**config.mk**
```make
export PLATFORM = ihp-sg13g2
export DESIGN_NAME = adder_arbiter
export DESIGN_NICKNAME = d
export VERILOG_FILES = /design/src/rtl/adder_arbiter.sv
export SDC_FILE = /design/constraint.sdc
export NUM_CORES = 1
export LEC_CHECK = 0
export BUFFER_PORTS_ARGS = -buffer_cell sg13g2_buf_4
export CORE_AREA = 25 25 88 91
export DETAILED_ROUTE_END_ITERATION = 16
export DIE_AREA = 0 0 113 116
export PLACE_DENSITY = 0.73
export RECOVER_POWER = 100
export SYNTH_ARGS = -nofsm -noshare
export SYNTH_HDL_FRONTEND = slang
export SYNTH_SLANG_ARGS = --single-unit
```
**constraint.sdc**
```tcl
create_clock -name clk -period 1.63 [get_ports clk]
set_input_delay 0.0815 -clock clk [delete_from_list [all_inputs] [get_ports clk]]
set_output_delay 0.0815 -clock clk [all_outputs]
set_load 0.01 [all_outputs]
```
**src/rtl/adder_arbiter.sv**
```systemverilog
// adder_arbiter: round-robin sharing of one WIDTH-bit adder among NREQ requesters
module adder_arbiter #(
  parameter int NREQ  = 4,
  parameter int WIDTH = 4
) (
  input  logic                     clk,
  input  logic                     rst,
  input  logic [NREQ-1:0]          req_valid,
  output logic [NREQ-1:0]          req_ready,
  input  logic [NREQ*WIDTH-1:0]    req_a,
  input  logic [NREQ*WIDTH-1:0]    req_b,
  output logic                     rsp_valid,
  input  logic                     rsp_ready,
  output logic [WIDTH:0]           rsp_sum,
  output logic [$clog2(NREQ)-1:0]  rsp_id
);
  localparam int IDW = $clog2(NREQ);
  typedef enum logic {IDLE, RESP} state_t;
  state_t           state;
  logic [IDW-1:0]   ptr;
  logic [IDW-1:0]   win;
  logic             hit;
  logic             grant;
  logic [WIDTH-1:0] a_sel;
  logic [WIDTH-1:0] b_sel;
  // Scan from the farthest lane back to ptr so the nearest valid lane wins last.
  always_comb begin
    win = '0;
    hit = 1'b0;
    for (int k = NREQ - 1; k >= 0; k--) begin
      if (req_valid[(int'(ptr) + k) % NREQ]) begin
        hit = 1'b1;
        win = IDW'((int'(ptr) + k) % NREQ);
      end
    end
  end
  assign grant     = !rst && hit && (state == IDLE || rsp_ready);
  assign req_ready = grant ? (NREQ'(1) << win) : '0;
  assign a_sel     = req_a[int'(win)*WIDTH +: WIDTH];
  assign b_sel     = req_b[int'(win)*WIDTH +: WIDTH];
  assign rsp_valid = state == RESP;
  always_ff @(posedge clk or posedge rst) begin
    if (rst) begin
      state   <= IDLE;
      ptr     <= '0;
      rsp_sum <= '0;
      rsp_id  <= '0;
    end else if (grant) begin
      state   <= RESP;
      ptr     <= win == IDW'(NREQ - 1) ? '0 : win + 1'b1;
      rsp_sum <= {1'b0, a_sel} + {1'b0, b_sel};
      rsp_id  <= win;
    end else if (state == RESP && rsp_ready) begin
      state <= IDLE;
    end
  end
endmodule
```
## Word-level counts from Yosys, hierarchy flattened

Index checks and enable logic that the tools add are counted.

| operators by class | value |
|---|---|
| add/subtract/negate cells | 5 |
| multipliers | 0 |
| divide/modulo/power cells | 0 |
| order comparisons | 4 |
| equality and inequality tests | 1 |
| shift-type cells | 3 |
| muxes and demuxes | 23 |
| bitwise gates (word level) | 4 |
| reductions and logical operators | 9 |

Operators with widths:

| operator | number |
|---|---|
| $shiftx A16 B5 Y4 | 2 |
| $mux W1 | 13 |
| $lt A3 B4 Y1 const B | 3 |
| $mux W2 | 5 |
| $bmux W1 S2 | 4 |
| $reduce_or A2 Y1 | 3 |
| $add A4 B4 Y5 | 1 |
| $add A2 B1 Y2 const B | 2 |
| $add A2 B2 Y2 const B | 2 |
| $mux W4 | 1 |
| $shl A1 B2 Y4 const A | 1 |
| $and A1 B1 Y1 const A | 3 |
| $logic_and A1 B1 Y1 | 3 |
| $lt A2 B3 Y1 const B | 1 |
| $eq A2 B2 Y1 const B | 1 |
| $reduce_bool A2 Y1 | 1 |
| $logic_not A1 Y1 | 1 |
| $logic_or A1 B1 Y1 | 1 |
| $not A1 Y1 | 1 |

| storage, ports and cells | value |
|---|---|
| register bits after elaboration | 10 |
| latch bits | 0 |
| RAM bits | 0 |
| memory bits (read-only) | 0 |
| bits of input ports | 39 |
| output and inout bits | 12 |
| logic and storage cells | 53 |
| memories | 0 |

## Logic depth before layout (Yosys ltp)

Gate-level depths: netlist (run 1).

| logic depth | value |
|---|---|
| depth in word-level cells | 13 |
| mapped depth | 10 |
| depth with buffers taken out | 8 |

## Least setup slack after synthesis (run 1)

No wires, ideal clock.

| path | value |
|---|---|
| path type | reg2reg |
| start | register ptr[1] |
| end | register rsp_sum[3] |
| setup time | 0.126 ns |
| arrival time | 1.419 ns |
| data required time | 1.504 ns |
| setup slack | 0.084 ns |
| cell stages (with the launch flop) | 9 |
| buffers on the path | 2 |
| period minus slack after synthesis | 1.546 ns |
| path through | dfrbpq_1 mux2_1 a221oi_1 buf_4 buf_8 mux4_1 a221oi_1 or3_1 nand3_1 |

| on the way | value |
|---|---|
| longest elaborated chain between the ends | 10 |
| elaborated cells on any way between the ends | 27 |
| those cells by class | 4 x add/sub; 2 x shift; 19 x mux; 2 x reduce/logical |

Ends and longest elaborated chain:

| what | line | source |
|---|---|---|
| start: declaration | 20 | `logic [IDW-1:0] ptr;` |
| start signal: assignment | 50 | `ptr <= win == IDW'(NREQ - 1) ? '0 : win + 1'b1;` |
| $add A2 B2 Y2 | 31, 33 |  |
| $bmux W1 S2 | 31 | `if (req_valid[(int'(ptr) + k) % NREQ]) begin` |
| $mux W1 (not written as such) (2 in a row) | 31 |  |
| $mux W2 or $mux W1 (tied branches) (4 in a row) | 31 |  |
| $shiftx A16 B5 Y4, or another cell as far along | 39 | `assign a_sel = req_a[int'(win)*WIDTH +: WIDTH];` |
| $add A4 B4 Y5 or $logic_and A1 B1 Y1 (tied branches) | 51, 37 |  |
| end signal: assignment | 51 | `rsp_sum <= {1'b0, a_sel} + {1'b0, b_sel};` |
| end: declaration | 14 | `output logic [WIDTH:0] rsp_sum,` |

Several ways; a longest one is shown, not always the timed one. The select of a mux whose other input is x is not followed.
A chain may end at the register's enable or synchronous reset.

## Worst setup path in the final report (run 1)

| path | value |
|---|---|
| start | register ptr[1] |
| end | register rsp_sum[4] |

The elaborated chain is that of the path after synthesis.

==> summary.txt, run 1 <==
Clock network
  – # clock sinks: 10
  – CTS buffer count: 3
  – Clock Latency Late Sink: 0.16 ns
  – CTS tree: built
  – H-tree Lvls: 1
  – Clock Tree Buf Depth: 2
  – Hold-fix buffer count after cts: 0
  – Root buffer cell: buf_2
  – Worst-path clk slew: around 0.060 ns

Routing
  – DRT antenna net count: 0
  – DRC Markers: 0
  – Routed WL: 4130 um
  – Metal4 WL post-DR: 14 um
  – Metal2 wire length: approximately 2200 um
  – Via count: approximately 860
  – Initial DRC count: 68
  – Vias per cell: approximately 5.5
  – Metal3 WL: around 1900 um
  – Routed WL per cell: roughly 27 um
  – TritonRoute pass-1 iters: 4

STA
  – Worst hold slack: 0.133 ns
  – Final TNS setup: 0 ns
  – Worst slew pin tran: around 0.21 ns
  – Hold Vio Cnt, Final: 0
  – Slew Viols, Final: 0
  – Worst relative slew slack: approximately nine tenths
  – RSZ-0062 raised after global routing: yes
  – Max-fanout violation count: 0
  – Setup Skew: ~0.006 ns
  – Final setup violation count: 0
  – Final worst path period need: around 1.6 ns
  – Final cycle utilization of the critical path: a little over nine tenths
  – Final setup margin: ~0.031 ns
  – Peak Freq: 0.625 GHz

Floorplan
  – Die Height: about 120 um
  – Core footprint: ~4000 um^2
  – IO Count: just over 50
  – DIE WIDTH: about 110 um
  – Die area: ~13000 um^2
  – Row cnt: 17
  – Initial Util: between 30% and 40%
  – N_taps: 0

Place
  – Dpl hpwl: 3640 um
  – Pre-CTS setup slack: -0.0342 ns
  – # port buffers: 50
  – Gpl congestion: 0.539

Setup path
  – Crit path top cell by count: a221oi_1
  – WP depth: 8
  – R2R depth: 8
  – Worst Path Required: ~1.7 ns
  – Buf/Inv on CP: 1
  – CP max stage delay: between 0.2 and 0.3 ns
  – Critical Path Source Type: register
  – Slowest-stage cell, CP: mux4_1
  – Worst setup path category: reg2reg
  – Crit path DAT: ~1.6 ns
  – Crit path max-delay family: compound AO/OA/AOI/OAI gates
  – Cell chain of the critical path: mux2_1 > a221oi_1 > buf_4 > mux4_1 > nand2b_2 > a221oi_1 > o21ai_1 > a21o_1
  – Crit. End Element: register
  – Worst Path Max Fanout: 3

Cells and area
  – FILL cells: between 200 and 250
  – Most common cell after layout, fill and taps aside: buf_4
  – # diodes: 0
  – P&R area growth vs syn: 53.9%
  – Most frequent cells in the layout: 43 x buf_4, 15 x buf_1, 12 x nand2_1
  – Nets: 196
  – Register Area: ~490 um^2
  – Fraction of layout cells with a size suffix above 1: about a third
  – Footprint of the multi-input gates: ~930 um^2

Yosys
  – Post-synthesis compound-gate area fraction: 10.8%
  – Synth Flop Type: dfrbpq_1
  – Mean Syn Cell Area: about 17 um^2
  – Simple-Gate Fraction of Synth Area: 19.3%
  – Mapped cell area: 1520 um^2
  – #FFs+latches synth: 10
  – Post-synthesis net count: ~130
  – Synth Instances: 92
  – Synth warnings: 1
  – Xor and xnor area share after synthesis: around 6.7%
  – Sequential element share of the synthesized area: between 30% and 40%
  – Multiplexer share of the synthesized area: 23.7%
  – Unique masters post-synth: 24
  – Largest family of logic cells by synthesized area: multiplexers

GRT
  – Maximum number of pins on one net before global-route repair: 9
  – Vias in the first global route: roughly 930
  – Antenna violations before repair: 0
  – GRT Total Usage: under 10%
  – GRT Residual Overflow: 0
  – First-pass GRT wire length: around 6500 um

Run status
  – Run status: finished clean

Power
  – Static leakage: about 120 nW
  – Pwr per Cell Area: between 500 and 600 nW/um^2
  – Peak VDD IR: approximately 3.6 mV

Job
  – Max-cap violation count: 0

Worst hold path
  – Hold path depth: 3
  – Min-Delay Path Class: in2reg
## metrics by stage
step           cell area (um^2)  utilization (%)  total power, mW  instances
3_5_place_dp               2270             56.7             1.16        146
2_1_floorplan              1520                -            0.933         92
5_1_grt                    2340             58.4             1.33        155
4_1_cts                    2340             58.3             1.26        153
6_report                   2340             58.4             1.24        155
3_3_place_gp               2270             56.7             1.14        146
## worst paths after layout
path / from / slack, ns / to
worst max register to register: ptr[1] / 0.03 / rsp_sum[4]
max in group asynchronous: rst / 1.01 / rsp_sum[1]
worst min register to register: rsp_sum[0] / 0.28 / rsp_sum[0]
min in group asynchronous: rst / 0.34 / rsp_valid
worst min-delay path: rsp_ready / 0.13 / rsp_valid
worst max-delay path: ptr[1] / 0.03 / rsp_sum[4]
## power breakdown
part	internal (mW)	total, mW	switching [mW]
clock	0.0366	0.0845	0.0478
combinational	0.397	0.675	0.278
sequential	0.455	0.484	0.0286
total	0.889	1.24	0.355
## tightest hold or removal path, cell delays in order
cell and delay (ns):
buf_4 0.06, nand2b_1 0.07, o21ai_1 0.04
## cells in the mapped netlist, types with 2 or more instances
| master | count | area, um^2 |
|---|---|---|
| o21ai_1 | 9 | 81.6 |
| dfrbpq_1 | 10 | 490 |
| nand2_1 | 12 | 87.1 |
| buf_1 | 2 | 14.5 |
| a221oi_1 | 2 | 29.0 |
| nor2_1 | 8 | 58.1 |
| mux4_1 | 9 | 343 |
| a21oi_1 | 3 | 27.2 |
| nor3_1 | 2 | 18.1 |
| nand3_1 | 2 | 18.1 |
| xnor2_1 | 7 | 102 |
| and2_1 | 3 | 27.2 |
| nand2b_1 | 4 | 36.3 |
| inv_1 | 9 | 49.0 |
## layer usage
layer	global-route usage, %	part of all wire [%]
Metal2	11.0	53
Metal3	7.42	47
Metal4	0	0.34
Metal5	0	0
## area by class of cell
class,count,area share (%)
clock buffers,3,1.16
flip-flops and latches,10,21.0
multi-input cells,68,39.6
inverters,9,2.09
repair buffers,65,36.2
## logic make-up after synthesis
group / Yosys count
flip-flops: 10
XOR/XNOR: 7
multiplexers: 10
AO/OA/AOI/OAI: 16
buffers and inverters: 14
AND/OR/NAND/NOR: 35
## timing repair
item / 4_1_cts / 5_1_grt
hold endpoints to repair: 0 / 0
pin swaps: 2 / 4
setup buffers: 4 / 2
endpoints found under the setup margin: 2 / 7
gates cloned: 0 / 0
gates resized for setup: 2 / 5
## sequential cells by signal (all words and copies together), names as in the netlist
name       cells
ptr            2
rsp_id         2
rsp_sum        5
rsp_valid      1
No activity file was read; power rests on OpenSTA's default activity.
==> inputs of run 2 (changes only) <==
--- a/config.mk
+++ b/config.mk
@@ -9,8 +9,9 @@
 export CORE_AREA = 25 25 88 91
 export DETAILED_ROUTE_END_ITERATION = 16
 export DIE_AREA = 0 0 113 116
-export PLACE_DENSITY = 0.73
+export PLACE_DENSITY = 0.75
 export RECOVER_POWER = 100
+export REMOVE_ABC_BUFFERS = 1
 export SYNTH_ARGS = -nofsm -noshare
 export SYNTH_HDL_FRONTEND = slang
 export SYNTH_SLANG_ARGS = --single-unit
==> summary.txt, run 2 (synthesis results as in run 1) <==
Clock network
  – Hold-fix buffer count after cts: 0 (unchanged)
  – Root buffer cell: buf_2
  – Clock Tree Buf Depth: 2 (unchanged)
  – Clock Latency Late Sink: 0.16 ns (about the same)
  – H-tree Lvls: 1 (unchanged)
  – # clock sinks: 10 (unchanged)
  – Worst-path clk slew: 0.06 ns (about the same)
  – CTS buffer count: 3 (unchanged)
  – CTS tree: built

STA
  – Final cycle utilization of the critical path: 102% (+3.5 points)
  – Hold Vio Cnt, Final: 0 (unchanged)
  – Worst relative slew slack: 91.4% (-0.38 points)
  – Peak Freq: 0.604 GHz (-3.5%)
  – Final TNS setup: -0.0266 ns (-0.0266 ns)
  – Final setup violation count: 1 (+1)
  – Worst slew pin tran: 0.216 ns (+0.00944 ns)
  – Final setup margin: -0.0266 ns (-0.0573 ns)
  – RSZ-0062 raised after global routing: yes
  – Worst hold slack: 0.126 ns (-0.00740 ns)
  – Setup Skew: 0.0109 ns (+0.00502 ns)
  – Slew Viols, Final: 0 (unchanged)
  – Final worst path period need: 1.66 ns (+0.0573 ns)
  – Max-fanout violation count: 0 (unchanged)

Routing
  – DRC Markers: 0 (unchanged)
  – Vias per cell: 5.51 (about the same)
  – Initial DRC count: 45 (-34%)
  – DRT antenna net count: 0 (unchanged)
  – Via count: 904 (+5.7%)
  – Routed WL: 4420 um (+7.2%)
  – TritonRoute pass-1 iters: 4 (unchanged)
  – Routed WL per cell: 27.0 um (+1.3%)

Setup path
  – Crit path DAT: 1.70 ns (+0.06 ns)
  – Crit Reg-Reg Endpoint: rsp_sum[3]
  – Buf/Inv on CP: 2 (+1)
  – Worst Path Required: 1.67 ns (about the same)
  – Worst setup path category: reg2reg
  – Cell chain of the critical path: mux2_1 > a221oi_1 > buf_4 > mux4_1 > nand2b_2 > a221oi_1 > buf_1 > o21ai_1 > nand3_1
  – R2R depth: 9 (+1)
  – Critical Path Source Type: register
  – Crit. End Element: register
  – Worst Path Max Fanout: 4 (+1)
  – CP max stage delay: 0.24 ns (-0.02 ns)
  – Slowest-stage cell, CP: mux4_1
  – Crit path top cell by count: a221oi_1
  – Crit path max-delay family: compound AO/OA/AOI/OAI gates
  – R2R Path Start: ptr[1]
  – R2r setup slk: -0.03 ns (-0.06 ns)

Cells and area
  – Most frequent cells in the layout: 42 x buf_4, 23 x buf_1, 12 x nand2_1
  – Nets: 205 (+4.6%)
  – # diodes: 0 (unchanged)
  – Largest registers: rsp_sum: 5 flops, ptr: 2 flops, rsp_id: 2 flops
  – Most common cell after layout, fill and taps aside: buf_4
  – Max reg flops: 5 (unchanged)
  – Cell area after layout: 2390 um^2 (+1.9%)
  – Biggest register: rsp_sum
  – P&R area growth vs syn: 56.9%
  – FILL cells: 226 (-0.44%)
  – Fraction of layout cells with a size suffix above 1: 33.5% (-1.3 points)

Floorplan
  – Die area: 13100 um^2 (unchanged)
  – DIE WIDTH: 113 um (unchanged)
  – Initial Util: 38.0% (unchanged)
  – Core footprint: 4010 um^2 (unchanged)
  – IO Count: 51 (unchanged)
  – N_taps: 0 (unchanged)
  – Die Height: 116 um (unchanged)
  – Row cnt: 17 (unchanged)

Job
  – Max-cap violation count: 0 (unchanged)

Power
  – Pwr per Cell Area: 534 nW/um^2 (+0.53%)
  – Static leakage: 118 nW (-3.9%)
  – Peak VDD IR: 8.30 mV (+130%)

Place
  – Dpl hpwl: 3820 um (+5.0%)
  – DP Area: 2280 um^2 (+0.48%)
  – # port buffers: 50 (unchanged)
  – Pre-CTS setup slack: -0.0174 ns (+0.0168 ns)
  – Gpl congestion: 0.515 (-4.5%)

Worst hold path
  – Hold path depth: 3 (unchanged)
  – Min-Delay Path Class: in2reg
  – Hold-critical path endpoint: rsp_valid
  – Hold Startpoint: rsp_ready

Run status
  – Failing checks: setup timing
  – Run status: finished with violations

GRT
  – GRT Total Usage: 4.76% (+0.23 points)
  – Vias in the first global route: 895 (-4.2%)
  – Antenna violations before repair: 0 (unchanged)
  – GRT Residual Overflow: 0 (unchanged)
  – Maximum number of pins on one net before global-route repair: 9 (unchanged)
  – First-pass GRT wire length: 6690 um (+3.7%)
==> run 2: layer usage <==
| layer | vias up | track usage, % | wire length (um) |
|---|---|---|---|
| Metal1 | 484 | - | - |
| Metal2 | 391 | 13.5 | 2680 |
| Metal3 | 29 | 6.27 | 1610 |
| Metal4 | 0 | 0 | 131 |
| Metal5 | - | 0 | 0 |
==> run 2: worst max-delay path by stage <==
| stage | startpoint | to | cells past startpoint |
|---|---|---|---|
| 2_1_floorplan | ptr[1] | rsp_sum[3] | 7 |
| 6_report | ptr[1] | rsp_sum[3] | 9 |
| 3_3_place_gp | ptr[1] | rsp_sum[3] | 8 |
| 5_1_grt | ptr[1] | rsp_sum[3] | 9 |
| 3_5_place_dp | ptr[1] | rsp_sum[3] | 9 |
| 4_1_cts | ptr[1] | rsp_sum[3] | 10 |
==> run 2: where the power goes <==
| group | internal [mW] | switching [mW] |
|---|---|---|
| clock | 0.0367 | 0.0512 |
| combinational | 0.405 | 0.298 |
| sequential | 0.455 | 0.0282 |
| total | 0.896 | 0.378 |
==> run 2: what timing repair did <==
item                                    4_1_cts  5_1_grt
gates resized for setup                       1        4
pin swaps                                     3        5
endpoints found under the setup margin        2        5
setup buffers                                11        6
==> run 2: metrics by stage <==
step                      total power [mW]  cells  utilization [%]
after floorplan                      0.918     87                -
after global placement                1.15    146             56.9
after detailed placement              1.18    146             56.9
after CTS                             1.30    160             59.7
after global routing                  1.36    164             59.5
final                                 1.27    164             59.5
==> run 2: cell type report <==
class | count | area [um^2] | area share, %
multi-input combinational | 68 | 925 | 38.8
timing repair buffer | 74 | 894 | 37.5
sequential | 10 | 492 | 20.6
inverter | 9 | 49.0 | 2.05
clock buffer | 3 | 27.2 | 1.14
==> run 2: tightest hold or removal path, cell delays in order <==
cell and delay (ns):
buf_4 0.06, nand2b_1 0.07, o21ai_1 0.04
==> inputs of run 3 (changes only) <==
--- a/config.mk
+++ b/config.mk
@@ -12,6 +12,7 @@
 export PLACE_DENSITY = 0.75
 export RECOVER_POWER = 100
 export REMOVE_ABC_BUFFERS = 1
+export SKIP_CTS_REPAIR_TIMING = 1
 export SYNTH_ARGS = -nofsm -noshare
 export SYNTH_HDL_FRONTEND = slang
 export SYNTH_SLANG_ARGS = --single-unit
==> summary.txt, run 3 (synthesis results as in run 1) <==
Setup path
  – Worst setup path category: reg2reg
  – CP max stage delay: 0.25 ns (about the same)
  – Cell chain of the critical path: buf_2 > o21ai_1 > a221oi_1 > buf_4 > buf_8 > mux4_1 > a221oi_1 > buf_1 > o21ai_1 > nand3_1
  – Worst Path Required: 1.67 ns (about the same)
  – Crit path max-delay family: compound AO/OA/AOI/OAI gates
  – Crit path DAT: 1.72 ns (+0.02 ns)
  – Buf/Inv on CP: 4 (+2)
  – R2R depth: 10 (+1)
  – Worst Path Max Fanout: 6 (+2)
  – Critical Path Source Type: register
  – WP depth: 10 (+1)
  – Slowest-stage cell, CP: mux4_1
  – Crit. End Element: register

STA
  – Worst relative slew slack: 91.5% (about the same)
  – Final worst path period need: 1.68 ns (+0.0270 ns)
  – Setup Skew: 0.0117 ns (+0.000807 ns)
  – Worst slew pin tran: 0.214 ns (-0.00195 ns)
  – Peak Freq: 0.594 GHz (-1.6%)
  – Max-fanout violation count: 0 (unchanged)
  – Final cycle utilization of the critical path: 103% (+1.7 points)
  – Hold Vio Cnt, Final: 0 (unchanged)
  – Final setup margin: -0.0536 ns (-0.0270 ns)
  – RSZ-0062 raised after global routing: yes
  – Final setup violation count: 2 (+1)
  – Slew Viols, Final: 0 (unchanged)

Run status
  – Run status: finished with violations
  – Failing checks: setup timing

Floorplan
  – Die Height: 116 um (unchanged)
  – Row cnt: 17 (unchanged)
  – N_taps: 0 (unchanged)
  – Die area: 13100 um^2 (unchanged)
  – IO Count: 51 (unchanged)
  – Initial Util: 38.0% (unchanged)
  – DIE WIDTH: 113 um (unchanged)
  – Core footprint: 4010 um^2 (unchanged)

Cells and area
  – Largest registers: rsp_sum: 5 flops, ptr: 2 flops, rsp_id: 2 flops
  – # diodes: 0 (unchanged)
  – Max reg flops: 5 (unchanged)
  – Most common cell after layout, fill and taps aside: buf_4
  – P&R area growth vs syn: 54.1%
  – Nets: 198 (-3.4%)
  – Biggest register: rsp_sum
  – Fraction of layout cells with a size suffix above 1: 34.4% (+0.86 points)
  – Most frequent cells in the layout: 43 x buf_4, 17 x buf_1, 12 x nand2_1

GRT
  – First-pass GRT wire length: 6320 um (-5.5%)
  – GRT Residual Overflow: 0 (unchanged)
  – Vias in the first global route: 849 (-5.1%)
  – GRT Total Usage: 4.48% (-0.28 points)
  – Antenna violations before repair: 0 (unchanged)
  – Maximum number of pins on one net before global-route repair: 9 (unchanged)

Worst hold path
  – Hold path depth: 3 (unchanged)
  – Min-Delay Path Class: in2reg

Routing
  – Vias per cell: 5.73 (+3.9%)
  – Metal3 WL: 1610 um (+0.25%)
  – Initial DRC count: 47 (+4.4%)
  – Metal2 wire length: 2590 um (-3.3%)
  – DRT antenna net count: 0 (unchanged)
  – Via count: 899 (-0.55%)
  – Routed WL: 4380 um (-1.1%)
  – DRC Markers: 0 (unchanged)
  – Routed WL per cell: 27.9 um (+3.3%)
  – Metal4 WL post-DR: 169 um (+29%)
  – TritonRoute pass-1 iters: 4 (unchanged)

Place
  – Dpl hpwl: 3820 um (unchanged)
  – # port buffers: 50 (unchanged)
  – Gpl congestion: 0.515 (unchanged)
  – Pre-CTS setup slack: -0.0174 ns (unchanged)

Clock network
  – Worst-path clk slew: 0.07 ns (about the same)
  – Clock Tree Buf Depth: 2 (unchanged)
  – Clock Latency Late Sink: 0.17 ns (about the same)
  – Root buffer cell: buf_2
  – CTS tree: built
  – H-tree Lvls: 1 (unchanged)
  – # clock sinks: 10 (unchanged)
  – CTS buffer count: 3 (unchanged)

Power
  – Peak VDD IR: 7.77 mV (-6.4%)
  – Static leakage: 122 nW (+3.2%)
  – Overall power: 1.26 mW (-0.73%)
  – Pwr per Cell Area: 539 nW/um^2 (+1.0%)

Job
  – Max-cap violation count: 0 (unchanged)
[run 3: changes by cell type in the layout (fill, tap and decap cells not counted)]
| cell | before | now |
|---|---|---|
| buf_4 | 42 | 43 |
| buf_2 | 7 | 5 |
| buf_1 | 23 | 17 |
| buf_8 | 1 | 2 |
| nor2_1 | 7 | 8 |
| dlygate4sd1_1 | 1 | 0 |
| nor2_2 | 1 | 0 |
[run 3: routing by layer]
layer | global-route usage, % | up-vias | share of wire [%]
Metal5 | 0 | - | 0
Metal1 | - | 470 | -
Metal2 | 12.3 | 399 | 59
Metal3 | 6.19 | 30 | 37
Metal4 | 0 | 0 | 3.9
[run 3: final timing paths]
path / from / endpoint / slack [ns]
worst max register to register: ptr[1] / rsp_sum[3] / -0.05
worst max-delay path: ptr[1] / rsp_sum[3] / -0.05
worst min-delay path: rsp_ready / rsp_valid / 0.12
worst min register to register: rsp_sum[1] / rsp_sum[1] / 0.28
min in group asynchronous: rst / ptr[1] / 0.33
max in group asynchronous: rst / rsp_sum[3] / 1.01
[run 3: cell type report]
type | instances | area, um^2
flip-flops and latches | 10 | 492
multi-input cells | 68 | 922
repair buffers | 67 | 856
clock buffers | 3 | 27.2
inverters | 9 | 49.0
fillers | 224 | 1660
[run 3: stage by stage]
stage / hold WS [ns] / instance area, um^2 / cells / util (%) / setup TNS [ns]
after floorplan: 0.164 / 1460 / 87 / - / -3.37
after global placement: 0.244 / 2280 / 146 / 56.9 / 0
after detailed placement: 0.248 / 2280 / 146 / 56.9 / -0.0191
after CTS: 0.0677 / 2310 / 149 / 57.6 / -0.0761
after global routing: 0.139 / 2350 / 157 / 58.5 / -0.278
final: 0.124 / 2350 / 157 / 58.5 / -0.0760
[run 3: worst register-to-register path, stage delays in order (launching register included)]
cell and delay (ns):
dfrbpq_2 0.21, buf_2 0.09, o21ai_1 0.08, a221oi_1 0.20, buf_4 0.17, buf_8 0.10
mux4_1 0.25, a221oi_1 0.24, buf_1 0.13, o21ai_1 0.06, nand3_1 0.05
[run 3: power by group]
| part | switching (mW) | internal (mW) |
|---|---|---|
| clock network | 0.0515 | 0.0367 |
| registers | 0.0283 | 0.455 |
| logic | 0.294 | 0.400 |
| total | 0.373 | 0.891 |
